The PDK used here is IHP SG13G2 with a modified .lib file: the timing, capacitance and power values were changed, while the .lef, .gds and wire RC files are unchanged. All results below are for the modified .lib, and differ from what the original PDK gives.

`config.mk`:
```
export PLATFORM = ihp-sg13g2
export DESIGN_NAME = up_down_count_monitor_flat
export DESIGN_NICKNAME = d
export VERILOG_FILES = /design/src/rtl/up_down_count_monitor_if.sv /design/src/rtl/up_down_count_monitor.sv /design/src/flat_wrapper.sv
export SDC_FILE = /design/constraint.sdc
export NUM_CORES = 1
export LEC_CHECK = 0
export ABC_AREA = 1
export BUFFER_PORTS_ARGS = -buffer_cell sg13g2_buf_4
export CAP_MARGIN = 20
export CORE_AREA = 25 25 92 95
export CTS_CLUSTER_DIAMETER = 100
export CTS_CLUSTER_SIZE = 4
export DETAILED_ROUTE_END_ITERATION = 6
export DIE_AREA = 0 0 117 120
export GPL_ROUTABILITY_DRIVEN = 0
export LIB_FILES = /design/modified/sg13g2_stdcell_typ_1p20V_25C.lib
export PLACE_DENSITY = 0.81
export SLEW_MARGIN = 20
export SYNTH_ARGS = -nofsm -noshare
export SYNTH_HDL_FRONTEND = slang
export SYNTH_SLANG_ARGS = --single-unit
```
`constraint.sdc`:
```
create_clock -name clk -period 1.2 [get_ports clk]
set_input_delay 0.24 -clock clk [delete_from_list [all_inputs] [get_ports clk]]
set_output_delay 0.24 -clock clk [all_outputs]
set_load 0.03 [all_outputs]
```
`src/rtl/up_down_count_monitor_if.sv`:
```
// rtl/up_down_count_monitor_if.sv - sample stream and status bundle between a count source and the monitor
//
// Signals:
//   in_en       sample strobe from the source
//   In          observed count value
//   Mode_det    detected direction (1=up, 0=down)
//   locked      direction tracking valid
//   dir_change  one-cycle pulse on a reversal while locked
//   step_err    one-cycle pulse on an illegal step while locked
//   err_count   saturating count of step_err events
//   last_val    most recent sampled In
// Modports: master drives the sample stream and reads status; slave is the monitor.
interface up_down_count_monitor_if #(
    parameter int WIDTH = 4,
    parameter int ERR_W = 8
);
    logic             in_en;
    logic [WIDTH-1:0] In;
    logic             Mode_det;
    logic             locked;
    logic             dir_change;
    logic             step_err;
    logic [ERR_W-1:0] err_count;
    logic [WIDTH-1:0] last_val;

    modport master (
        output in_en, In,
        input  Mode_det, locked, dir_change, step_err, err_count, last_val
    );

    modport slave (
        input  in_en, In,
        output Mode_det, locked, dir_change, step_err, err_count, last_val
    );
endinterface

```
`src/rtl/up_down_count_monitor.sv`:
```
// rtl/up_down_count_monitor.sv - infers up/down direction of a count stream and flags sequence errors
//
// Ports:
//   clk    rising-edge clock
//   rst_n  asynchronous active-low reset
//   bus    up_down_count_monitor_if.slave: in_en/In sample stream in,
//          Mode_det/locked/dir_change/step_err/err_count/last_val status out
// Parameters: WIDTH (count width, mod 2^WIDTH arithmetic), LOCK_CNT (same-direction
// steps needed to lock, >=1), ERR_W (error counter width). WIDTH and ERR_W must
// match the connected interface.
module up_down_count_monitor #(
    parameter int WIDTH    = 4,
    parameter int LOCK_CNT = 2,
    parameter int ERR_W    = 8
) (
    input  logic                   clk,
    input  logic                   rst_n,
    up_down_count_monitor_if.slave bus
);
    localparam int RUN_W = $clog2(LOCK_CNT + 1);

    typedef enum logic [1:0] {
        EMPTY,
        ACQ,
        LOCK
    } state_t;

    typedef enum logic [1:0] {
        STEP_HOLD,
        STEP_UP,
        STEP_DOWN,
        STEP_SKIP
    } step_t;

    state_t             state_q, state_n;
    logic [RUN_W-1:0]   run_q, run_n;
    logic               cand_q, cand_n;
    logic               mode_q, mode_n;
    logic               locked_q;
    logic               dir_change_q, dir_change_n;
    logic               step_err_q, step_err_n;
    logic [ERR_W-1:0]   err_q, err_n;
    logic [WIDTH-1:0]   last_val_q, last_val_n;

    logic [WIDTH-1:0]   delta;
    step_t              step;
    logic               is_move;
    logic               step_dir;

    // Modular subtraction makes wrap-around (max->0 up, 0->max down) a legal step.
    assign delta = bus.In - last_val_q;

    always_comb begin
        step = STEP_SKIP;
        if (delta == WIDTH'(0))
            step = STEP_HOLD;
        else if (delta == WIDTH'(1))
            step = STEP_UP;
        else if (delta == {WIDTH{1'b1}})
            step = STEP_DOWN;
    end

    assign is_move  = (step == STEP_UP) || (step == STEP_DOWN);
    assign step_dir = (step == STEP_UP);

    always_comb begin
        state_n      = state_q;
        run_n        = run_q;
        cand_n       = cand_q;
        mode_n       = mode_q;
        err_n        = err_q;
        last_val_n   = last_val_q;
        dir_change_n = 1'b0;
        step_err_n   = 1'b0;

        if (bus.in_en) begin
            last_val_n = bus.In;
            case (state_q)
                EMPTY: begin
                    state_n = ACQ;
                    run_n   = '0;
                end
                ACQ: begin
                    if (is_move) begin
                        // A fresh run (run=0) adopts whatever direction arrives first.
                        if ((run_q == '0) || (step_dir == cand_q))
                            run_n = run_q + RUN_W'(1);
                        else
                            run_n = RUN_W'(1);
                        cand_n = step_dir;
                        if (run_n >= RUN_W'(LOCK_CNT)) begin
                            state_n = LOCK;
                            mode_n  = step_dir;
                        end
                    end else if (step == STEP_SKIP) begin
                        run_n = '0;
                    end
                end
                LOCK: begin
                    if (is_move && (step_dir != mode_q)) begin
                        mode_n       = step_dir;
                        dir_change_n = 1'b1;
                    end else if (step == STEP_SKIP) begin
                        step_err_n = 1'b1;
                        if (err_q != {ERR_W{1'b1}})
                            err_n = err_q + ERR_W'(1);
                        state_n = ACQ;
                        run_n   = '0;
                    end
                end
                default: begin
                    state_n = EMPTY;
                    run_n   = '0;
                end
            endcase
        end
    end

    always_ff @(posedge clk or negedge rst_n) begin
        if (!rst_n) begin
            state_q      <= EMPTY;
            run_q        <= '0;
            cand_q       <= 1'b1;
            mode_q       <= 1'b1;
            locked_q     <= 1'b0;
            dir_change_q <= 1'b0;
            step_err_q   <= 1'b0;
            err_q        <= '0;
            last_val_q   <= '0;
        end else begin
            state_q      <= state_n;
            run_q        <= run_n;
            cand_q       <= cand_n;
            mode_q       <= mode_n;
            locked_q     <= (state_n == LOCK);
            dir_change_q <= dir_change_n;
            step_err_q   <= step_err_n;
            err_q        <= err_n;
            last_val_q   <= last_val_n;
        end
    end

    assign bus.Mode_det   = mode_q;
    assign bus.locked     = locked_q;
    assign bus.dir_change = dir_change_q;
    assign bus.step_err   = step_err_q;
    assign bus.err_count  = err_q;
    assign bus.last_val   = last_val_q;
endmodule

```
`src/flat_wrapper.sv`:
```
// flat-port wrapper written by rule: the top's interface ports become plain ports
module up_down_count_monitor_flat 
#(
    parameter int WIDTH    = 4,
    parameter int LOCK_CNT = 2,
    parameter int ERR_W    = 8
)
  (clk, rst_n, bus_in_en, bus_In, bus_Mode_det, bus_locked, bus_dir_change, bus_step_err, bus_err_count, bus_last_val);
  up_down_count_monitor_if #(.WIDTH(WIDTH), .ERR_W(ERR_W)) bus_i ();
  input  logic clk;
  input  logic rst_n;
  input wire logic [$bits(bus_i.in_en)-1:0] bus_in_en;
  input wire logic [$bits(bus_i.In)-1:0] bus_In;
  output wire logic [$bits(bus_i.Mode_det)-1:0] bus_Mode_det;
  output wire logic [$bits(bus_i.locked)-1:0] bus_locked;
  output wire logic [$bits(bus_i.dir_change)-1:0] bus_dir_change;
  output wire logic [$bits(bus_i.step_err)-1:0] bus_step_err;
  output wire logic [$bits(bus_i.err_count)-1:0] bus_err_count;
  output wire logic [$bits(bus_i.last_val)-1:0] bus_last_val;
  assign bus_i.in_en = bus_in_en;
  assign bus_i.In = bus_In;
  assign bus_Mode_det = bus_i.Mode_det;
  assign bus_locked = bus_i.locked;
  assign bus_dir_change = bus_i.dir_change;
  assign bus_step_err = bus_i.step_err;
  assign bus_err_count = bus_i.err_count;
  assign bus_last_val = bus_i.last_val;
  up_down_count_monitor #(.WIDTH(WIDTH), .LOCK_CNT(LOCK_CNT), .ERR_W(ERR_W)) u_core (.clk(clk), .rst_n(rst_n), .bus(bus_i));
endmodule
```
`ihp-sg13g2_excerpts/config.mk`:
```
# From ihp-sg13g2/config.mk (excerpt)
# The design's config.mk overrides what is set with ?=.
export DONT_USE_CELLS += \
sg13g2_lgcp_1 \
sg13g2_sighold \
sg13g2_slgcp_1 \
sg13g2_dfrbp_2
export MIN_ROUTING_LAYER    ?= Metal2
export MAX_ROUTING_LAYER    ?= Metal5
```
`ihp-sg13g2_excerpts/tech.lef`:
```
# From ihp-sg13g2/lef/sg13g2_tech.lef (excerpt)
LAYER Metal1
  TYPE ROUTING ;
  DIRECTION HORIZONTAL ;
  PITCH 0.42 ;
  WIDTH 0.16 ;
END Metal1
LAYER Metal2
  TYPE ROUTING ;
  DIRECTION VERTICAL ;
  PITCH 0.48 ;
  WIDTH 0.20 ;
END Metal2
LAYER Metal3
  TYPE ROUTING ;
  DIRECTION HORIZONTAL ;
  PITCH 0.42 ;
  WIDTH 0.20 ;
END Metal3
LAYER Metal4
  TYPE ROUTING ;
  DIRECTION VERTICAL ;
  PITCH 0.48 ;
  WIDTH 0.20 ;
END Metal4
LAYER Metal5
  TYPE ROUTING ;
  DIRECTION HORIZONTAL ;
  PITCH 0.42 ;
  WIDTH 0.20 ;
END Metal5
# From ihp-sg13g2/lef/sg13g2_stdcell.lef (excerpt)
SITE CoreSite
  CLASS CORE ;
  SIZE 0.48 BY 3.78 ;
END CoreSite
```
`ihp-sg13g2_excerpts/setRC.tcl`:
```
# From ihp-sg13g2/setRC.tcl (excerpt)
# Resistance in kohm and capacitance in pF, per um of wire. Final timing uses extracted values instead.
set_layer_rc -layer Metal2 -resistance 2.53519E-03 -capacitance 1.69121E-04
set_layer_rc -layer Metal3 -resistance 1.54329E-03 -capacitance 1.82832E-04
set_layer_rc -layer Metal4 -resistance 6.31424E-04 -capacitance 1.66454E-04
set_layer_rc -layer Metal5 -resistance 6.84051E-04 -capacitance 8.57431E-05
set_wire_rc -signal -resistance 2.07259E-03 -capacitance 1.73072E-04
set_wire_rc -clock -resistance 2.48603E-03 -capacitance 1.44812E-04
```
`ihp-sg13g2_excerpts/modified/cells.lib`:
```
/* modified .lib (not the original values) */
/* An excerpt, not the whole library; the values are the modified ones that the flow read. It holds,
   for a selection of cell families, the type with the most total area after synthesis (run 1). Some
   cells of the worst setup path after synthesis (run 1) are included. Some of that path's arcs have
   their delay table, with only the index points near the path's slews and loads. Where several
   tables fit an arc's edges, the slowest sets its delay; tables that set no delay on this path are
   left out. Further tables are examples, with their first few index points only. Other cells,
   attributes and tables are omitted. */
/* /design/modified/sg13g2_stdcell_typ_1p20V_25C.lib (modified) */
library (sg13g2_stdcell_typ_1p20V_25C) {
  delay_model : table_lookup;
  capacitive_load_unit (1,pf);
  leakage_power_unit : "1pW";
  time_unit : "1ns";
  voltage_unit : "1V";
  input_threshold_pct_fall : 50;
  input_threshold_pct_rise : 50;
  nom_voltage : 1.2;
  output_threshold_pct_fall : 50;
  output_threshold_pct_rise : 50;
  slew_lower_threshold_pct_fall : 20;
  slew_lower_threshold_pct_rise : 20;
  slew_upper_threshold_pct_fall : 80;
  slew_upper_threshold_pct_rise : 80;
  power_lut_template (POWER_7x7ds1) {
    variable_1 : input_transition_time;
    variable_2 : total_output_net_capacitance;
  }
  lu_table_template (TIMING_DELAY_7x7ds1) {
    variable_1 : input_net_transition;
    variable_2 : total_output_net_capacitance;
  }
  power_lut_template (passive_POWER_7x1ds1) {
    variable_1 : input_transition_time;
  }
  cell (sg13g2_a21oi_1) {
    area : 9.072;
    cell_leakage_power : 279.324;
    pin (Y) {
      direction : "output";
      function : "!((A1*A2)+B1)";
    }
    pin (A1) {
      direction : "input";
      capacitance : 0.00343587;
    }
    pin (A2) {
      direction : "input";
      capacitance : 0.00347642;
    }
    pin (B1) {
      direction : "input";
      capacitance : 0.00328125;
    }
  }
  cell (sg13g2_a21oi_2) {
    area : 14.5152;
    pin (Y) {
      direction : "output";
      function : "!((A1*A2)+B1)";
      timing () {
        related_pin : "B1";
        timing_sense : negative_unate;
        timing_type : combinational;
        when : "(A1 * !A2)";
        cell_rise (TIMING_DELAY_7x7ds1) {
          index_1 ("0.0186, 0.0966, 0.174");
          index_2 ("0.001, 0.0468");
          values ( \
            "0.0357773, 0.157706", \
            "0.0587883, 0.189066", \
            "0.0722403, 0.219238" \
          );
        }
      }
    }
    pin (A1) {
      direction : "input";
      capacitance : 0.00662687;
    }
    pin (A2) {
      direction : "input";
      capacitance : 0.00693152;
    }
    pin (B1) {
      direction : "input";
      capacitance : 0.00642973;
    }
  }
  cell (sg13g2_buf_1) {
    area : 7.2576;
    cell_leakage_power : 254.832;
    pin (X) {
      direction : "output";
      function : "A";
      timing () {
        related_pin : "A";
        timing_sense : positive_unate;
        timing_type : combinational;
        cell_rise (TIMING_DELAY_7x7ds1) {
          index_1 ("0.0186, 0.0966, 0.174");
          index_2 ("0.001, 0.0234");
          values ( \
            "0.0457248, 0.10609", \
            "0.0763364, 0.13729", \
            "0.095485, 0.157117" \
          );
        }
      }
    }
    pin (A) {
      direction : "input";
      capacitance : 0.00258026;
    }
  }
  cell (sg13g2_dfrbpq_1) {
    area : 48.9888;
    cell_leakage_power : 811.72;
    pin (Q) {
      direction : "output";
      function : "IQ";
      timing () {
        related_pin : "CLK";
        timing_sense : non_unate;
        timing_type : rising_edge;
        cell_rise (TIMING_DELAY_7x7ds1) {
          index_1 ("0.0186, 0.0966, 0.174");
          index_2 ("0.001, 0.0234");
          values ( \
            "0.110982, 0.157305", \
            "0.137657, 0.184388", \
            "0.155882, 0.202527" \
          );
        }
      }
    }
    pin (CLK) {
      direction : "input";
      capacitance : 0.00243732;
      internal_power () {
        rise_power (passive_POWER_7x1ds1) {
          index_1 ("0.0186, 0.0966");
          values ( \
            "0.00850604, 0.00820859" \
          );
        }
      }
    }
    pin (D) {
      direction : "input";
      capacitance : 0.00124927;
    }
    pin (RESET_B) {
      direction : "input";
      capacitance : 0.00447626;
    }
    ff (IQ,IQN) {
      clear : "RESET_B'";
      clocked_on : "CLK";
      next_state : "D";
    }
  }
  cell (sg13g2_inv_1) {
    area : 5.4432;
    cell_leakage_power : 155.618;
    pin (Y) {
      direction : "output";
      function : "!(A)";
    }
    pin (A) {
      direction : "input";
      capacitance : 0.00272408;
    }
  }
  cell (sg13g2_inv_2) {
    area : 7.2576;
    pin (Y) {
      direction : "output";
      function : "!(A)";
      timing () {
        related_pin : "A";
        timing_sense : negative_unate;
        timing_type : combinational;
        cell_fall (TIMING_DELAY_7x7ds1) {
          index_1 ("0.0186, 0.0966");
          index_2 ("0.001, 0.0468");
          values ( \
            "0.012458, 0.0516002", \
            "0.024637, 0.0844193" \
          );
        }
      }
    }
    pin (A) {
      direction : "input";
      capacitance : 0.00539114;
    }
  }
  cell (sg13g2_mux2_1) {
    area : 18.144;
    cell_leakage_power : 418.776;
    pin (X) {
      direction : "output";
      function : "(!S*A0)+(S*A1)";
      timing () {
        related_pin : "A0";
        timing_sense : positive_unate;
        timing_type : combinational;
        cell_rise (TIMING_DELAY_7x7ds1) {
          index_1 ("0.0186, 0.0966");
          index_2 ("0.001, 0.0234");
          values ( \
            "0.0614324, 0.116346", \
            "0.0890472, 0.144219" \
          );
        }
      }
    }
    pin (A0) {
      direction : "input";
      capacitance : 0.00311422;
    }
    pin (A1) {
      direction : "input";
      capacitance : 0.00323076;
    }
    pin (S) {
      direction : "input";
      capacitance : 0.00565635;
    }
  }
  cell (sg13g2_nand2_1) {
    area : 7.2576;
    cell_leakage_power : 134.868;
    pin (Y) {
      direction : "output";
      function : "!(A*B)";
      timing () {
        related_pin : "A";
        timing_sense : negative_unate;
        timing_type : combinational;
        cell_fall (TIMING_DELAY_7x7ds1) {
          index_1 ("0.0186, 0.0966, 0.174");
          index_2 ("0.001, 0.0234");
          values ( \
            "0.0198985, 0.0819337", \
            "0.0349346, 0.109295", \
            "0.04341, 0.132791" \
          );
        }
      }
      internal_power () {
        related_pin : "B";
        rise_power (POWER_7x7ds1) {
          index_1 ("0.0186, 0.0966, 0.174");
          index_2 ("0.001, 0.0234, 0.039");
          values ( \
            "0.00214833, 0.00231082, 0.00228364", \
            "0.00198032, 0.00216089, 0.00216662", \
            "0.00210844, 0.00209298, 0.00213385" \
          );
        }
      }
    }
    pin (A) {
      direction : "input";
      capacitance : 0.00219331;
    }
    pin (B) {
      direction : "input";
      capacitance : 0.00226337;
    }
  }
  cell (sg13g2_nand2_2) {
    area : 10.8864;
    pin (Y) {
      direction : "output";
      function : "!(A*B)";
      timing () {
        related_pin : "A";
        timing_sense : negative_unate;
        timing_type : combinational;
        cell_fall (TIMING_DELAY_7x7ds1) {
          index_1 ("0.0186, 0.0966");
          index_2 ("0.001, 0.0468");
          values ( \
            "0.0183209, 0.0848014", \
            "0.0321184, 0.112124" \
          );
        }
      }
    }
    pin (A) {
      direction : "input";
      capacitance : 0.00424963;
    }
    pin (B) {
      direction : "input";
      capacitance : 0.00434198;
    }
  }
  cell (sg13g2_nand3_1) {
    area : 9.072;
    pin (Y) {
      direction : "output";
      function : "!(A*B*C)";
      timing () {
        related_pin : "B";
        timing_sense : negative_unate;
        timing_type : combinational;
        cell_rise (TIMING_DELAY_7x7ds1) {
          index_1 ("0.0186, 0.0966, 0.174");
          index_2 ("0.001, 0.0234, 0.039");
          values ( \
            "0.0194946, 0.0614429, 0.0900385", \
            "0.037651, 0.0900392, 0.119407", \
            "0.047606, 0.113127, 0.145573" \
          );
        }
      }
    }
    pin (A) {
      direction : "input";
      capacitance : 0.00218863;
    }
    pin (B) {
      direction : "input";
      capacitance : 0.00228721;
    }
    pin (C) {
      direction : "input";
      capacitance : 0.00226417;
    }
  }
  cell (sg13g2_nor2_1) {
    area : 7.2576;
    cell_leakage_power : 217.26;
    pin (Y) {
      direction : "output";
      function : "!(A+B)";
      internal_power () {
        related_pin : "B";
        rise_power (POWER_7x7ds1) {
          index_1 ("0.0186, 0.0966, 0.174");
          index_2 ("0.001, 0.0234");
          values ( \
            "0.00154586, 0.001835", \
            "0.00148813, 0.00165971", \
            "0.00159477, 0.0016444" \
          );
        }
      }
    }
    pin (A) {
      direction : "input";
      capacitance : 0.0022501;
    }
    pin (B) {
      direction : "input";
      capacitance : 0.0021601;
    }
  }
  cell (sg13g2_nor2_2) {
    area : 10.8864;
    pin (Y) {
      direction : "output";
      function : "!(A+B)";
      timing () {
        related_pin : "B";
        timing_sense : negative_unate;
        timing_type : combinational;
        cell_rise (TIMING_DELAY_7x7ds1) {
          index_1 ("0.0186, 0.0966, 0.174");
          index_2 ("0.001, 0.0234, 0.039");
          values ( \
            "0.0195684, 0.0625698, 0.0913342", \
            "0.0324985, 0.0839425, 0.113353", \
            "0.039152, 0.101816, 0.133828" \
          );
        }
      }
    }
    pin (A) {
      direction : "input";
      capacitance : 0.00429446;
    }
    pin (B) {
      direction : "input";
      capacitance : 0.0041472;
    }
  }
  cell (sg13g2_o21ai_1) {
    area : 9.072;
    cell_leakage_power : 172.23;
    pin (Y) {
      direction : "output";
      function : "!((A1+A2)*B1)";
      timing () {
        related_pin : "A1";
        timing_sense : negative_unate;
        timing_type : combinational;
        cell_rise (TIMING_DELAY_7x7ds1) {
          index_1 ("0.0186, 0.0966");
          index_2 ("0.001, 0.0234");
          values ( \
            "0.0574837, 0.192319", \
            "0.0819995, 0.220188" \
          );
        }
      }
    }
    pin (A1) {
      direction : "input";
      capacitance : 0.00377614;
    }
    pin (A2) {
      direction : "input";
      capacitance : 0.00374147;
    }
    pin (B1) {
      direction : "input";
      capacitance : 0.00359479;
    }
  }
  cell (sg13g2_xnor2_1) {
    area : 14.5152;
    cell_leakage_power : 358.371;
    pin (Y) {
      direction : "output";
      function : "!(A^B)";
      timing () {
        related_pin : "B";
        timing_sense : positive_unate;
        timing_type : combinational;
        when : "A";
        cell_fall (TIMING_DELAY_7x7ds1) {
          index_1 ("0.0186, 0.0966");
          index_2 ("0.001, 0.0234, 0.039");
          values ( \
            "0.0532355, 0.120761, 0.167841", \
            "0.0769289, 0.14624, 0.193483" \
          );
        }
      }
    }
    pin (A) {
      direction : "input";
      capacitance : 0.00511583;
    }
    pin (B) {
      direction : "input";
      capacitance : 0.00463036;
    }
  }
}
```
Results with the modified .lib:
Word-level counts from Yosys, hierarchy flattened. Cells that the tools add are included.

Register bits after elaboration: 21. Bits in latches: 0. RAM bits: 0. Bits in read-only memories: 0. Input port bits: 7. Output and inout bits: 16. Word-level logic and storage cells: 68. Memories: 0.

Add/subtract/negate cells: 3. Multiply operators: 0. Divide/modulo/power cells: 0. $lt $le $gt $ge: 1. Eq/ne operators: 15. Shift operators: 0. Mux-type cells: 28. Bitwise operators: 1. Reductions and logical operators: 11.

Operator list (count): 2-bit two-way mux (14); 1-bit two-way mux (11); 5-bit AND reduction (2); 8-bit by 1-bit adder with 8-bit output, second input constant (1); 2-bit == test, second input constant (4); 8-bit inequality test, second input constant (1); 2-bit by 1-bit inequality test with 1-bit output, second input constant (3); 2-bit case mux with 3 select lines (1); 2-bit by 1-bit == test with 1-bit output, second input constant (2); 4-bit by 1-bit == test with 1-bit output, second input constant (1); 4-bit == test, second input constant (1); 2-bit logical NOT (2); 4-bit logical NOT (1); 2-bit case mux with 2 select lines (1); 4-bit subtractor (1); 3-bit AND reduction (1); 2-bit by 1-bit adder with 2-bit output, second input constant (1); 2-bit >= comparator, second input constant (1); 1-bit logical OR (2); 2-bit inequality test, second input constant (1); 1-bit case mux with 2 select lines (1); 2-bit AND reduction (1); 2-bit nonzero test (1); 1-bit == test (1); other kinds (3) (3).

Longest topological paths before layout. Gate-level depths: netlist (run 1).

Depth in word-level cells: 18. Depth in mapped cells: 17. Gate-level depth less buffers: 17.

Worst setup path after synthesis (run 1). OpenSTA, ideal clock, no wires.

Path type: input -> register. From: input port bus_In[0]. To: register u_core.err_q[3], in the netlist u_core.bus.err_count[3]. Setup time: 86 ps. Arrival: 772 ps. Required time: 1114 ps. Setup slack: 342 ps. Stages on the path: 15. Buffers on the path: 0. Path through: inv_2 > nand2_2 > nand3_1 > nand2_2 > nand2_2 > nand2_2 > nand2_1 > nand2_2 > nand2_2 > inv_2 > nor2_2 > nand2_2 > a21oi_2 > nand2_1 > xnor2_1.

Longest elaborated chain between the ends: 10. Elaborated cells between the ends (all ways): 15. Classes of those cells: 1 x add/sub; 6 x eq/ne; 3 x mux; 1 x bitwise; 4 x reduce/logical.

Ends and longest elaborated chain: from (decl) (line flat_wrapper.sv:13) `input wire logic [$bits(bus_i.In)-1:0] bus_In;`; 4-bit subtractor * (line up_down_count_monitor.sv:51) `assign delta = bus.In - last_val_q;`; 4-bit == test (line up_down_count_monitor.sv:59) `else if (delta == {WIDTH{1'b1}})`; 1-bit two-way mux (line up_down_count_monitor.sv:59); 2-bit two-way mux (line up_down_count_monitor.sv:57) `else if (delta == WIDTH'(1))`; 2-bit two-way mux * (line up_down_count_monitor.sv:55) `if (delta == WIDTH'(0))`; 2-bit by 1-bit == test with 1-bit output or 2-bit == test (tied branches) (line up_down_count_monitor.sv:63, up_down_count_monitor.sv:64); 1-bit inequality test or 1-bit logical OR (tied branches) (line up_down_count_monitor.sv:100, up_down_count_monitor.sv:63); 1-bit logical AND (line up_down_count_monitor.sv:100) `if (is_move && (step_dir != mode_q)) begin`; 1-bit inverter (no source line); 5-bit AND reduction (no source line) *; to (signal assigned) (line up_down_count_monitor.sv:138) `err_q <= err_n;`; to (decl) (line up_down_count_monitor.sv:42) `logic [ERR_W-1:0] err_q, err_n;`.

Every way passes the cells marked *; elsewhere a longest branch is shown, timed or not. A chain may end at the register's enable or synchronous reset.

Worst setup path in the final report (run 1).
From: register u_core.last_val_q[1], in the netlist u_core.bus.last_val[1]. To: register u_core.mode_q, in the netlist u_core.bus.Mode_det.

Longest elaborated chain between the ends: 15. Elaborated cells between the ends (all ways): 27. Classes of those cells: 1 x add/sub; 1 x order compare; 9 x eq/ne; 11 x mux; 5 x reduce/logical.

Ends and longest elaborated chain: from (decl) (line up_down_count_monitor.sv:43) `logic [WIDTH-1:0] last_val_q, last_val_n;`; from (signal assigned) (line up_down_count_monitor.sv:139) `last_val_q <= last_val_n;`; 4-bit subtractor * (line up_down_count_monitor.sv:51); 4-bit == test (line up_down_count_monitor.sv:59); 1-bit two-way mux (line up_down_count_monitor.sv:59); 2-bit two-way mux (line up_down_count_monitor.sv:57); 2-bit two-way mux * (line up_down_count_monitor.sv:55); 2-bit by 1-bit == test with 1-bit output (line up_down_count_monitor.sv:63, up_down_count_monitor.sv:64); 1-bit == test (line up_down_count_monitor.sv:86) `if ((run_q == '0) || (step_dir == cand_q))`; 1-bit logical OR (line up_down_count_monitor.sv:86); 2-bit two-way mux (line up_down_count_monitor.sv:86); 2-bit two-way mux (line up_down_count_monitor.sv:84) `if (is_move) begin`; 2-bit two-way mux (line up_down_count_monitor.sv:78) `case (state_q)`; 2-bit two-way mux (line up_down_count_monitor.sv:76) `if (bus.in_en) begin`; 2-bit >= comparator (line up_down_count_monitor.sv:91) `if (run_n >= RUN_W'(LOCK_CNT)) begin`; 2-bit by 1-bit inequality test with 1-bit output (no source line); 5-bit AND reduction (no source line); to (signal assigned) (line up_down_count_monitor.sv:134) `mode_q <= mode_n;`; to (decl) (line up_down_count_monitor.sv:38) `logic mode_q, mode_n;`.

Every way passes the cells marked *; elsewhere a longest branch is shown, timed or not. The select of a mux whose other input is x is not followed.

Use of the excerpt's cells after synthesis (run 1).
Cells by type: dfrbpq_1 (count 21, area 1028.8 µm²); nand2_1 (count 39, area 283.0 µm²); nand2_2 (count 11, area 119.8 µm²); nor2_1 (count 16, area 116.1 µm²); nand3_1 (count 12, area 108.9 µm²); inv_1 (count 17, area 92.5 µm²); xnor2_1 (count 5, area 72.6 µm²); o21ai_1 (count 6, area 54.4 µm²); inv_2 (count 4, area 29.0 µm²); nor2_2 (count 2, area 21.8 µm²); a21oi_1 (count 2, area 18.1 µm²); mux2_1 (count 1, area 18.1 µm²); a21oi_2 (count 1, area 14.5 µm²); buf_1 (count 1, area 7.3 µm²); types not in the excerpt (7) (count 15, area 166.9 µm²); total (count 153, area 2151.9 µm²).

Worst setup path after synthesis (run 1), arc by arc. OpenSTA, ideal clock, no wires.

Path type: input -> register. Input arrival: 0.2400 ns.

Arc by arc: inv_2 (arc A to Y, edge in and out fall to rise, input slew 0.0000 ns, fanout 2, output load 0.0077 pF, cell delay 0.0165 ns); nand2_2 (arc A to Y, edge in and out rise to fall, input slew 0.0142 ns, fanout 3, output load 0.0096 pF, cell delay 0.0298 ns); nand3_1 (arc B to Y, edge in and out fall to rise, input slew 0.0333 ns, fanout 1, output load 0.0043 pF, cell delay 0.0294 ns); nand2_2 (arc A to Y, edge in and out rise to fall, input slew 0.0258 ns, fanout 2, output load 0.0063 pF, cell delay 0.0274 ns); nand2_2 (arc A to Y, edge in and out fall to rise, input slew 0.0215 ns, fanout 5, output load 0.0139 pF, cell delay 0.0264 ns); nand2_2 (arc A to Y, edge in and out rise to fall, input slew 0.0307 ns, fanout 2, output load 0.0043 pF, cell delay 0.0254 ns); nand2_1 (arc A to Y, edge in and out fall to rise, input slew 0.0185 ns, fanout 1, output load 0.0043 pF, cell delay 0.0212 ns); nand2_2 (arc A to Y, edge in and out rise to fall, input slew 0.0253 ns, fanout 3, output load 0.0084 pF, cell delay 0.0304 ns); nand2_2 (arc A to Y, edge in and out fall to rise, input slew 0.0253 ns, fanout 3, output load 0.0118 pF, cell delay 0.0252 ns); inv_2 (arc A to Y, edge in and out rise to fall, input slew 0.0242 ns, fanout 2, output load 0.0063 pF, cell delay 0.0180 ns); nor2_2 (arc B to Y, edge in and out fall to rise, input slew 0.0122 ns, fanout 3, output load 0.0088 pF, cell delay 0.0332 ns); nand2_2 (arc A to Y, edge in and out rise to fall, input slew 0.0338 ns, fanout 2, output load 0.0089 pF, cell delay 0.0330 ns); a21oi_2 (arc B1 to Y, edge in and out fall to rise, input slew 0.0274 ns, fanout 8, output load 0.0264 pF, cell delay 0.1065 ns); nand2_1 (arc A to Y, edge in and out rise to fall, input slew 0.1196 ns, fanout 1, output load 0.0046 pF, cell delay 0.0502 ns); xnor2_1 (arc B to Y, edge in and out fall to fall, input slew 0.0372 ns, fanout 1, output load 0.0013 pF, cell delay 0.0597 ns).

Arrival: 0.7724 ns. Required time: 1.1144 ns. Setup slack: 0.3420 ns.

Results with the modified .lib:
==> impl_metrics.yaml, run 1 <==
status:
  outcome: "finished clean"
die:
  pin_count: 23
  die-height_microns: 120
  tapCellCount: 0
  die_area_sq_um: 14040
  core_sq_um: 4507
  dieWidth_microns: 117
  row_count: 18
  initial_utilization: 0.4775
logic_synthesis:
  synth_ff_type: "dfrbpq_1"
  synth_top_area_share: 0.4781
  syn_avg_cell_area_sq_um: 14.06
  synth_cells: 153
  synth_area_sq_um: 2152
  yosysTopAreaCell: "dfrbpq_1"
  synth_cell_type_count: 21
  yosys-top-cells-area: "dfrbpq_1 48%, nand2_1 13%, nand2_2 5.6%, nor2_1 5.4%, nand3_1 5.1%"
  seq_area_frac_synth: 0.4781
  mappedNetlistNets: 160
  ys_warn_count: 1
  synth_seq_cells: 21
drt:
  metal4WireLength_microns: 79
  post-route-drc-count: 0
  drt_iter0_drc: 48
  top_layer: "Metal4"
  vias: 985
  wirelength_microns: 3709
  metal2_length_microns: 2043
  drtPass1Iterations: 4
  wl_metal3_microns: 1585
  via_per_inst: 5.324
  ant_nets: 0
  post_drt_wl_per_cell_microns: 20.05
cells_and_area:
  drive_gt1_frac: 0.2486
  final_util: 0.5664
  area_delta_synth_final_pct: 18.63
  diodes: 0
  final_cells: 185
  fin_nets: 191
global_route:
  grt_pass1_vias: 1054
  antenna_found_initial: 0
  grt_max_degree: 9
  grt_pass1_wl_microns: 6199
  grt_use_total: 0.03985
  grt_overflow: 0
critical_path:
  crit_arrival_ns: 0.99
  crit_path_end_kind: "register"
  crit_path_max_fanout: 5
  crit_path_start_kind: "register"
  reg2regPathDepth: 16
  crit_start: "u_core.bus.last_val[1]"
  r2r_slack_ns: 0.30
  path_class: "register to register"
  worstPathRequired_ns: 1.30
  r2r_start: "u_core.bus.last_val[1]"
  r2r-end: "u_core.bus.Mode_det"
timing:
  relSlewSlack: 0.9209
  finalCritPeriodShare: 0.7484
  worst_pin_slew_ns: 0.1984
  min_period_ns: 0.8980
  finalMaxSlewViolations: 0
  tns_ns: 0
  max_freq_ghz: 1.114
  setup_viol: 0
  drv_fanout: 0
  rsz0062_at_grt: "no"
  final_hold_viol_count: 0
  skew_ns: 0.007569
clocking:
  cts_buffers: 5
  clock_latency_ns: 0.18
  clk_pin_slew_ns: 0.06
  cts_sinks: 21
  cts_tree: "built"
  clockBufferDepth: 2
  cts_root_buf: "buf_2"
  cts-resized-gates: 0
  htreeDepth: 2
  ctsHoldBuffers: 0
  cts_setup_buffers: 0
place:
  numPortBuffers: 22
  dp.cells: 177
  dp_hpwl_microns: 3057
power:
  ir_drop_v: 0.007485
  p_leak_nw: 193.0
  powerDensity_nw_per_um2: 643.1
hold_path:
  holdPathStages: 3
  min_path_type: "primary input to register"
  min_from: "bus_In[2]"
  min_to: "u_core.bus.last_val[2]"
flow_run:
  drv_cap: 0
-- layout by cell type, fill, tap and decap left out --
cell       n
nor2b_2    1
buf_1      6
a21o_1     1
nand3_1   12
nor2_2     2
a21oi_1    2
nor3_1     1
buf_4     22
mux2_1     1
nor2_1    16
nor2b_1    5
nand2_1   39
a21oi_2    1
nand2_2   11
o21ai_1    6
xor2_1     4
nand4_1    1
xnor2_1    5
inv_2      4
nand2b_1   2
inv_1     17
dfrbpq_1  21
buf_2      5
-- critical path: stages, from the launching register on --
cell and delay (ns):
dfrbpq_1 0.16, inv_2 0.02, nand2_2 0.03, nand3_1 0.05
nand2_2 0.02, nand2_2 0.04, inv_1 0.03, nor2_1 0.02
nor2b_1 0.06, nand3_1 0.13, nand2_1 0.04, nand2_1 0.03
nor2_2 0.04, nand3_1 0.06, nand2_1 0.03, nand2_1 0.03
nand2_1 0.02
-- per-layer routing --
layer / up-vias / global-route usage
Metal4: 0 / 0
Metal1: 549 / -
Metal5: - / 0
Metal3: 15 / 0.06132
Metal2: 421 / 0.1038
-- cells in the mapped netlist, drive strengths merged, types with 2 or more instances --
cell / number
nand2: 50
dfrbpq: 21
inv: 21
nor2: 18
nand3: 12
nor2b: 6
o21ai: 6
xnor2: 5
xor2: 4
a21oi: 3
nand2b: 2
-- worst max path at each step --
stage	depth (start not counted)	slack [ns]	to
6_report	16	0.30	u_core.bus.Mode_det
5_1_grt	16	0.22	u_core.bus.Mode_det
4_1_cts	13	0.32	u_core.bus.Mode_det
3_5_place_dp	17	0.18	u_core.bus.Mode_det
3_3_place_gp	17	0.21	u_core.bus.locked
2_1_floorplan	15	0.34	u_core.bus.err_count[3]
-- registers in the layout, indices dropped and copies added, names as in the netlist --
| signal | flops |
|---|---|
| u_core.bus.last_val | 4 |
| u_core.bus.err_count | 8 |
| u_core.bus.Mode_det | 1 |
| u_core.run_q | 2 |
| u_core.cand_q | 1 |
| u_core.state_q | 2 |
| u_core.bus.locked | 1 |
| u_core.bus.step_err | 1 |
| u_core.bus.dir_change | 1 |
-- power breakdown --
group | switching, mW | internal [mW]
Sequential | 0.0746 | 0.858
Combinational | 0.276 | 0.193
Clock | 0.147 | 0.0921
Total | 0.498 | 1.14
-- area by class of cell --
cell class | count | area [sq um]
inverters | 21 | 121.6
repair buffers | 25 | 341.1
clock buffers | 8 | 67.13
flip-flops and latches | 21 | 1029
fillers | 244 | 1954
multi-input cells | 110 | 994.3
-- cells by family after synthesis --
group,after synthesis,synth area share
AO/OA/AOI/OAI,10,0.04637
XOR/XNOR,9,0.06071
buffers and inverters,22,0.05987
flip-flops,21,0.4781
multiplexers,1,0.008432
AND/OR/NAND/NOR,90,0.3465
-- metrics by stage --
step	area [sq um]	total power, mW	worst slack (ns)	hold slack [ns]
5_1_grt	2553	1.749	0.2163	0.1639
6_report	2553	1.642	0.3020	0.1869
2_1_floorplan	2152	1.216	0.3420	0.1826
3_3_place_gp	2486	1.400	0.2127	0.1927
4_1_cts	2553	1.660	0.3203	0.1778
3_5_place_dp	2486	1.421	0.1817	0.2006
Note: power is estimated with default switching activity, not from simulation.
==> inputs of run 2 (changes only) <==
--- a/config.mk
+++ b/config.mk
@@ -5,17 +5,17 @@
 export SDC_FILE = /design/constraint.sdc
 export NUM_CORES = 1
 export LEC_CHECK = 0
-export ABC_AREA = 1
+export ABC_AREA = 0
 export BUFFER_PORTS_ARGS = -buffer_cell sg13g2_buf_4
 export CAP_MARGIN = 20
-export CORE_AREA = 25 25 92 95
+export CORE_AREA = 25 25 96 99
 export CTS_CLUSTER_DIAMETER = 100
 export CTS_CLUSTER_SIZE = 4
 export DETAILED_ROUTE_END_ITERATION = 6
-export DIE_AREA = 0 0 117 120
+export DIE_AREA = 0 0 121 124
 export GPL_ROUTABILITY_DRIVEN = 0
 export LIB_FILES = /design/modified/sg13g2_stdcell_typ_1p20V_25C.lib
-export PLACE_DENSITY = 0.81
+export PLACE_DENSITY = 0.8
 export SLEW_MARGIN = 20
 export SYNTH_ARGS = -nofsm -noshare
 export SYNTH_HDL_FRONTEND = slang
==> constraint.sdc (replaced) <==
create_clock -name clk -period 0.95 [get_ports clk]
set_input_delay 0.19 -clock clk [delete_from_list [all_inputs] [get_ports clk]]
set_output_delay 0.19 -clock clk [all_outputs]
set_load 0.03 [all_outputs]
Results with the modified .lib:
==> run 2 against run 1 <==
Against the previous run: the flow now finishes with violations (negative setup slack); routed wire length is 46% higher; total power grew 23%; combinational power up 24%; clock power rose by 62%; worst hold slack got worse by 0.014 ns; critical path type unchanged; largest power group unchanged.
==> impl_metrics.yaml, run 2 <==
status:
  outcome: "complete, but fails checks"
  violations: "negative setup slack"
power:
  p_leak_nw: 204.5
  seqPwrFrac: 0.520
  total_power_mw: 2.024
  p_sw_frac: 0.2886
  p_clk_frac: 0.193
  ir_drop_v: 0.005645
  powerDensity_nw_per_um2: 652.7
  power_switching_mw: 0.5841
  internal_power_mw: 1.440
  p_comb_frac: 0.287
cells_and_area:
  final_util: 0.6119
  final_cell_mix: "35 x buf_1, 28 x buf_4, 20 x dfrbpq_1"
  area_delta_synth_final_pct: 26.69
  fin_nets: 223
  layout_commonest_cell: "buf_1"
  diodes: 0
  final_cells: 217
  drive_gt1_frac: 0.1797
  largest_register_ffs: 8
die:
  initial_utilization: 0.4830
  core_sq_um: 5068
  pin_count: 23
  die-height_microns: 124
  die_area_sq_um: 15000
  tapCellCount: 0
  row_count: 19
  dieWidth_microns: 121
timing:
  tns_ns: -0.5264
  setup_viol: 13
  skew_ns: 0.009718
  drv_fanout: 0
  worst_slack_ns: -0.09050
  min_period_ns: 1.040
  max_freq_ghz: 0.9611
  worst_pin_slew_ns: 0.2106
  finalCritPeriodShare: 1.095
  finalMaxSlewViolations: 0
  rsz0062_at_grt: "yes"
  final_hold_viol_count: 0
  relSlewSlack: 0.9160
clocking:
  clock_latency_ns: 0.18
  clockBufferDepth: 2
  cts_sinks: 21
  cts_tree: "built"
  clk_pin_slew_ns: 0.04
  cts_buffers: 5
  ctsHoldBuffers: 0
  htreeDepth: 2
  cts_root_buf: "buf_4"
global_route:
  antenna_found_initial: 0
  grt_pass1_wl_microns: 8755
  grt_overflow: 0
  grt_use_total: 0.05245
  grt_pass1_vias: 1394
  grt_max_degree: 9
logic_synthesis:
  synth-xor-area-share: 0.06523
  synth-compound-area-share: 0.1238
  yosysTopAreaCell: "dfrbpq_1"
  synth_seq_cells: 21
  mappedNetlistNets: 162
  synth.most_common_cell: "dfrbpq_1"
  synth-simple-area-share: 0.2847
  synth_comb_area_leader: "simple AND/OR/NAND/NOR gates"
  synth_cells: 155
  synth_top_area_share: 0.4203
  yosys-top-cells-area: "dfrbpq_1 42%, mux2_1 6.7%, nand3_1 5.9%, o21ai_1 5.2%, xor2_1 4.7%"
  syn_avg_cell_area_sq_um: 15.79
  synth_ff_type: "dfrbpq_1"
  ys_warn_count: 1
  synthMuxAreaShare: 0.06672
  synth_cell_type_count: 30
  seq_area_frac_synth: 0.4203
  synth_common_cells: "21 x dfrbpq_1, 16 x nand3_1, 15 x nand2_1"
  synth_area_sq_um: 2448
hold_path:
  min_path_type: "primary input to async pin"
flow_run:
  drv_cap: 0
critical_path:
  crit_arrival_ns: 1.13
  crit_path_start_kind: "register"
  worstPathRequired_ns: 1.04
  crit_path_max_fanout: 5
  path_class: "register to register"
  crit_path_end_kind: "register"
drt:
  post_drt_wl_per_cell_microns: 25.00
  drt_iter0_drc: 139
  via_per_inst: 6.530
  wirelength_microns: 5426
  post-route-drc-count: 0
  ant_nets: 0
  vias: 1417
  drtPass1Iterations: 4
place:
  post-place-ws_ns: -0.1722
  numPortBuffers: 22
  dp_hpwl_microns: 4285
  dp.cells: 205
run 2: worst paths after layout:
kind	cells past startpoint	slack, ns	startpoint	end
max	8	-0.09	u_core.bus.last_val[1]	u_core.run_q[0]
min	1	0.17	rst_n	u_core.run_q[0]
max reg2reg	8	-0.09	u_core.bus.last_val[1]	u_core.run_q[0]
min reg2reg	1	0.20	u_core.bus.err_count[3]	u_core.bus.err_count[3]
max in group asynchronous	2	0.55	rst_n	u_core.state_q[0]
min in group clk	2	0.18	bus_In[3]	u_core.bus.last_val[3]
run 2: power groups by stage:
stage                     sequential [mW]  clock, mW  combinational [mW]
after global routing                 1.06      0.436               0.642
final                                1.05      0.390               0.581
after CTS                            1.05      0.400               0.570
after detailed placement             1.06          0               0.546
after global placement               1.06          0               0.524
after floorplan                      1.07          0               0.335
run 2: final cells by class:
cell class	instances	area, sq um
clock buffers	8	94.35
fillers	272	1967
inverters	6	32.66
multi-input cells	123	1341
flip-flops and latches	21	1031
repair buffers	59	602.4
run 2: logic make-up (layout without fill, tap and decap cells):
| family | after synthesis | in the layout |
|---|---|---|
| AOI/OAI and AO/OA | 29 | 29 |
| xor gates and xnor gates | 11 | 11 |
| buffers and inverters | 11 | 73 |
| DFF | 21 | 21 |
| muxes | 9 | 9 |
| and+or+nand+nor | 74 | 74 |
run 2: per-layer routing:
| metal | wire length (microns) | part of all wire | vias up | track usage |
|---|---|---|---|---|
| Metal3 | 2145 | 0.40 | 74 | 0.07082 |
| Metal4 | 479 | 0.088 | 0 | 0.004917 |
| Metal2 | 2802 | 0.52 | 644 | 0.1417 |
| Metal5 | 0 | 0 | - | 0 |
| Metal1 | - | - | 699 | - |
run 2: metrics by stage:
step	instance area (sq um)	hold slack, ns
5_1_grt	3101	0.1677
6_report	3101	0.1732
3_5_place_dp	2954	0.1989
3_3_place_gp	2954	0.1986
2_1_floorplan	2455	0.1989
4_1_cts	3090	0.1717
run 2: critical path, cell delays in order (launching register included):
cell and delay [ns]:
dfrbpq_2 0.14, nand2b_2 0.07, a221oi_1 0.19, o21ai_1 0.14, buf_2 0.12, buf_1 0.07
a21o_1 0.10, and3_1 0.07, o21ai_1 0.06
run 2: repair_timing:
item                       in CTS  in global routing
resized for setup               3                  2
setup endpoints to repair      13                 16
pin swaps                       7                 14
setup buffers                   5                  2
==> inputs of run 3 (changes only) <==
--- a/config.mk
+++ b/config.mk
@@ -13,10 +13,10 @@
 export CTS_CLUSTER_SIZE = 4
 export DETAILED_ROUTE_END_ITERATION = 6
 export DIE_AREA = 0 0 121 124
-export GPL_ROUTABILITY_DRIVEN = 0
 export LIB_FILES = /design/modified/sg13g2_stdcell_typ_1p20V_25C.lib
 export PLACE_DENSITY = 0.8
 export SLEW_MARGIN = 20
 export SYNTH_ARGS = -nofsm -noshare
 export SYNTH_HDL_FRONTEND = slang
 export SYNTH_SLANG_ARGS = --single-unit
+export TNS_END_PERCENT = 1
Results with the modified .lib:
==> run 3 against run 2 <==
Against the previous run: the run still ends with negative setup slack unresolved; combinational power fell by 0.9%; clock power fell by 2%; cell count rose by 0.46%; routed wire length fell by 7.6%; design area rose by 0.47%; highest routed layer unchanged.
==> impl_metrics.yaml, run 3 (synthesized netlist as in run 2, its figures left out) <==
status:
  outcome: "complete, but fails checks"
  violations: "negative setup slack"
drt:
  post-route-drc-count: 0
  drt_iter0_drc: 93
  top_layer: "Metal4"
  via_per_inst: 6.261
  metal2_length_microns: 2673
  wirelength_microns: 5012
  drtPass1Iterations: 4
  post_drt_wl_per_cell_microns: 22.99
  ant_nets: 0
  wl_metal3_microns: 2153
  vias: 1365
  metal4WireLength_microns: 186
die:
  core_sq_um: 5068
  die_area_sq_um: 15000
  row_count: 19
  dieWidth_microns: 121
  tapCellCount: 0
  pin_count: 23
  die-height_microns: 124
  initial_utilization: 0.4830
timing:
  worst_slack_ns: -0.08063
  setup_viol: 8
  final_hold_viol_count: 0
  worst_pin_slew_ns: 0.2257
  max_freq_ghz: 0.9703
  relSlewSlack: 0.9100
  rsz0062_at_grt: "yes"
  drv_fanout: 0
  finalMaxSlewViolations: 0
  skew_ns: 0.005986
  min_period_ns: 1.031
  finalCritPeriodShare: 1.085
  tns_ns: -0.3503
global_route:
  grt_use_total: 0.04965
  grt_pass1_vias: 1373
  grt_max_degree: 8
  antenna_found_initial: 0
  grt_overflow: 0
  grt_pass1_wl_microns: 8287
critical_path:
  r2r-end: "u_core.bus.err_count[6]"
  r2r_slack_ns: -0.08
  crit_arrival_ns: 1.12
  crit_path_start_kind: "register"
  worstSetupEndpoint: "u_core.bus.err_count[6]"
  worstPathRequired_ns: 1.04
  reg2regPathDepth: 7
  crit_path_max_fanout: 5
  crit_path_end_kind: "register"
  r2r_start: "u_core.bus.last_val[1]"
  crit_start: "u_core.bus.last_val[1]"
  path_class: "register to register"
clocking:
  clk_pin_slew_ns: 0.04
  ctsHoldBuffers: 0
  cts_tree: "built"
  cts_root_buf: "buf_4"
  htreeDepth: 2
  cts_sinks: 21
  clockBufferDepth: 2
  cts_buffers: 5
  clock_latency_ns: 0.18
power:
  powerDensity_nw_per_um2: 644.7
  p_leak_nw: 204.2
  ir_drop_v: 0.008152
cells_and_area:
  fin_area_sq_um: 3115
  drive_gt1_frac: 0.1972
  final_cell_mix: "35 x buf_1, 27 x buf_4, 20 x dfrbpq_1"
  fillers: 273
  largest_register_ffs: 8
  area_delta_synth_final_pct: 27.28
  fin_nets: 224
  layout_commonest_cell: "buf_1"
  diodes: 0
place:
  numPortBuffers: 22
  post_dp_cell_area_sq_um: 2954
  gp_congestion: 0.5022
  dp_hpwl_microns: 4128
hold_path:
  min_path_type: "primary input to async pin"
flow_run:
  drv_cap: 0
==> run 3: cell count changes in the layout (fill, tap and decap cells not counted), sizes merged <==
cell / delta
buf: +1
==> run 3: timing repair <==
action | in CTS | in global routing
pin swaps | 10 | 4
endpoints found under the hold margin | 0 | 0
gates resized for setup | 3 | 6
endpoints found under the setup margin | 11 | 17
setup buffers | 5 | 0
==> run 3: metrics by stage <==
| step | hold WS (ns) | std cells | util | total power [mW] | worst slack, ns |
|---|---|---|---|---|---|
| 2_1_floorplan | 0.1989 | 155 | - | 1.406 | -0.08197 |
| 3_3_place_gp | 0.1976 | 205 | 0.5829 | 1.574 | -0.1214 |
| 3_5_place_dp | 0.2045 | 205 | 0.5829 | 1.595 | -0.1852 |
| 4_1_cts | 0.1698 | 218 | 0.6115 | 2.013 | -0.06523 |
| 5_1_grt | 0.1634 | 218 | 0.6148 | 2.139 | -0.1508 |
| 6_report | 0.1766 | 218 | 0.6148 | 2.008 | -0.08063 |
==> run 3: how the worst min path moves through the flow <==
stage	from	end	slack [ns]	depth (start not counted)
after CTS	rst_n	u_core.bus.err_count[1]	0.17	1
after global placement	u_core.bus.err_count[3]	u_core.bus.err_count[3]	0.20	1
after global routing	rst_n	u_core.bus.err_count[3]	0.16	1
after floorplan	u_core.state_q[1]	u_core.state_q[1]	0.20	2
final	rst_n	u_core.bus.err_count[3]	0.18	1
after detailed placement	u_core.bus.err_count[5]	u_core.bus.err_count[5]	0.20	1
==> run 3: cell type report <==
class                      instances  area, sq um  share of cell area
clock buffer                       8        94.35             0.03029
multi-input combinational        123         1352              0.4339
sequential                        21         1031              0.3308
timing repair buffer              60        606.0              0.1945
inverter                           6        32.66             0.01048
==> run 3: where the power goes <==
| part | switching [mW] | internal (mW) |
|---|---|---|
| combinational | 0.326 | 0.250 |
| sequential | 0.0507 | 0.999 |
| clock | 0.192 | 0.190 |
==> run 3: layer usage <==
layer / vias to the layer above / track usage
Metal4: 0 / 0.001537
Metal3: 45 / 0.07595
Metal1: 702 / -
Metal5: - / 0
Metal2: 618 / 0.1260
==> run 3: worst max-delay path, cell delays in order, from the launching register on <==
cell and delay (ns):
dfrbpq_2 0.13, nand2b_2 0.07, a221oi_1 0.20, or3_1 0.10
nand3_1 0.12, buf_1 0.11, a21oi_2 0.07, mux2_1 0.14
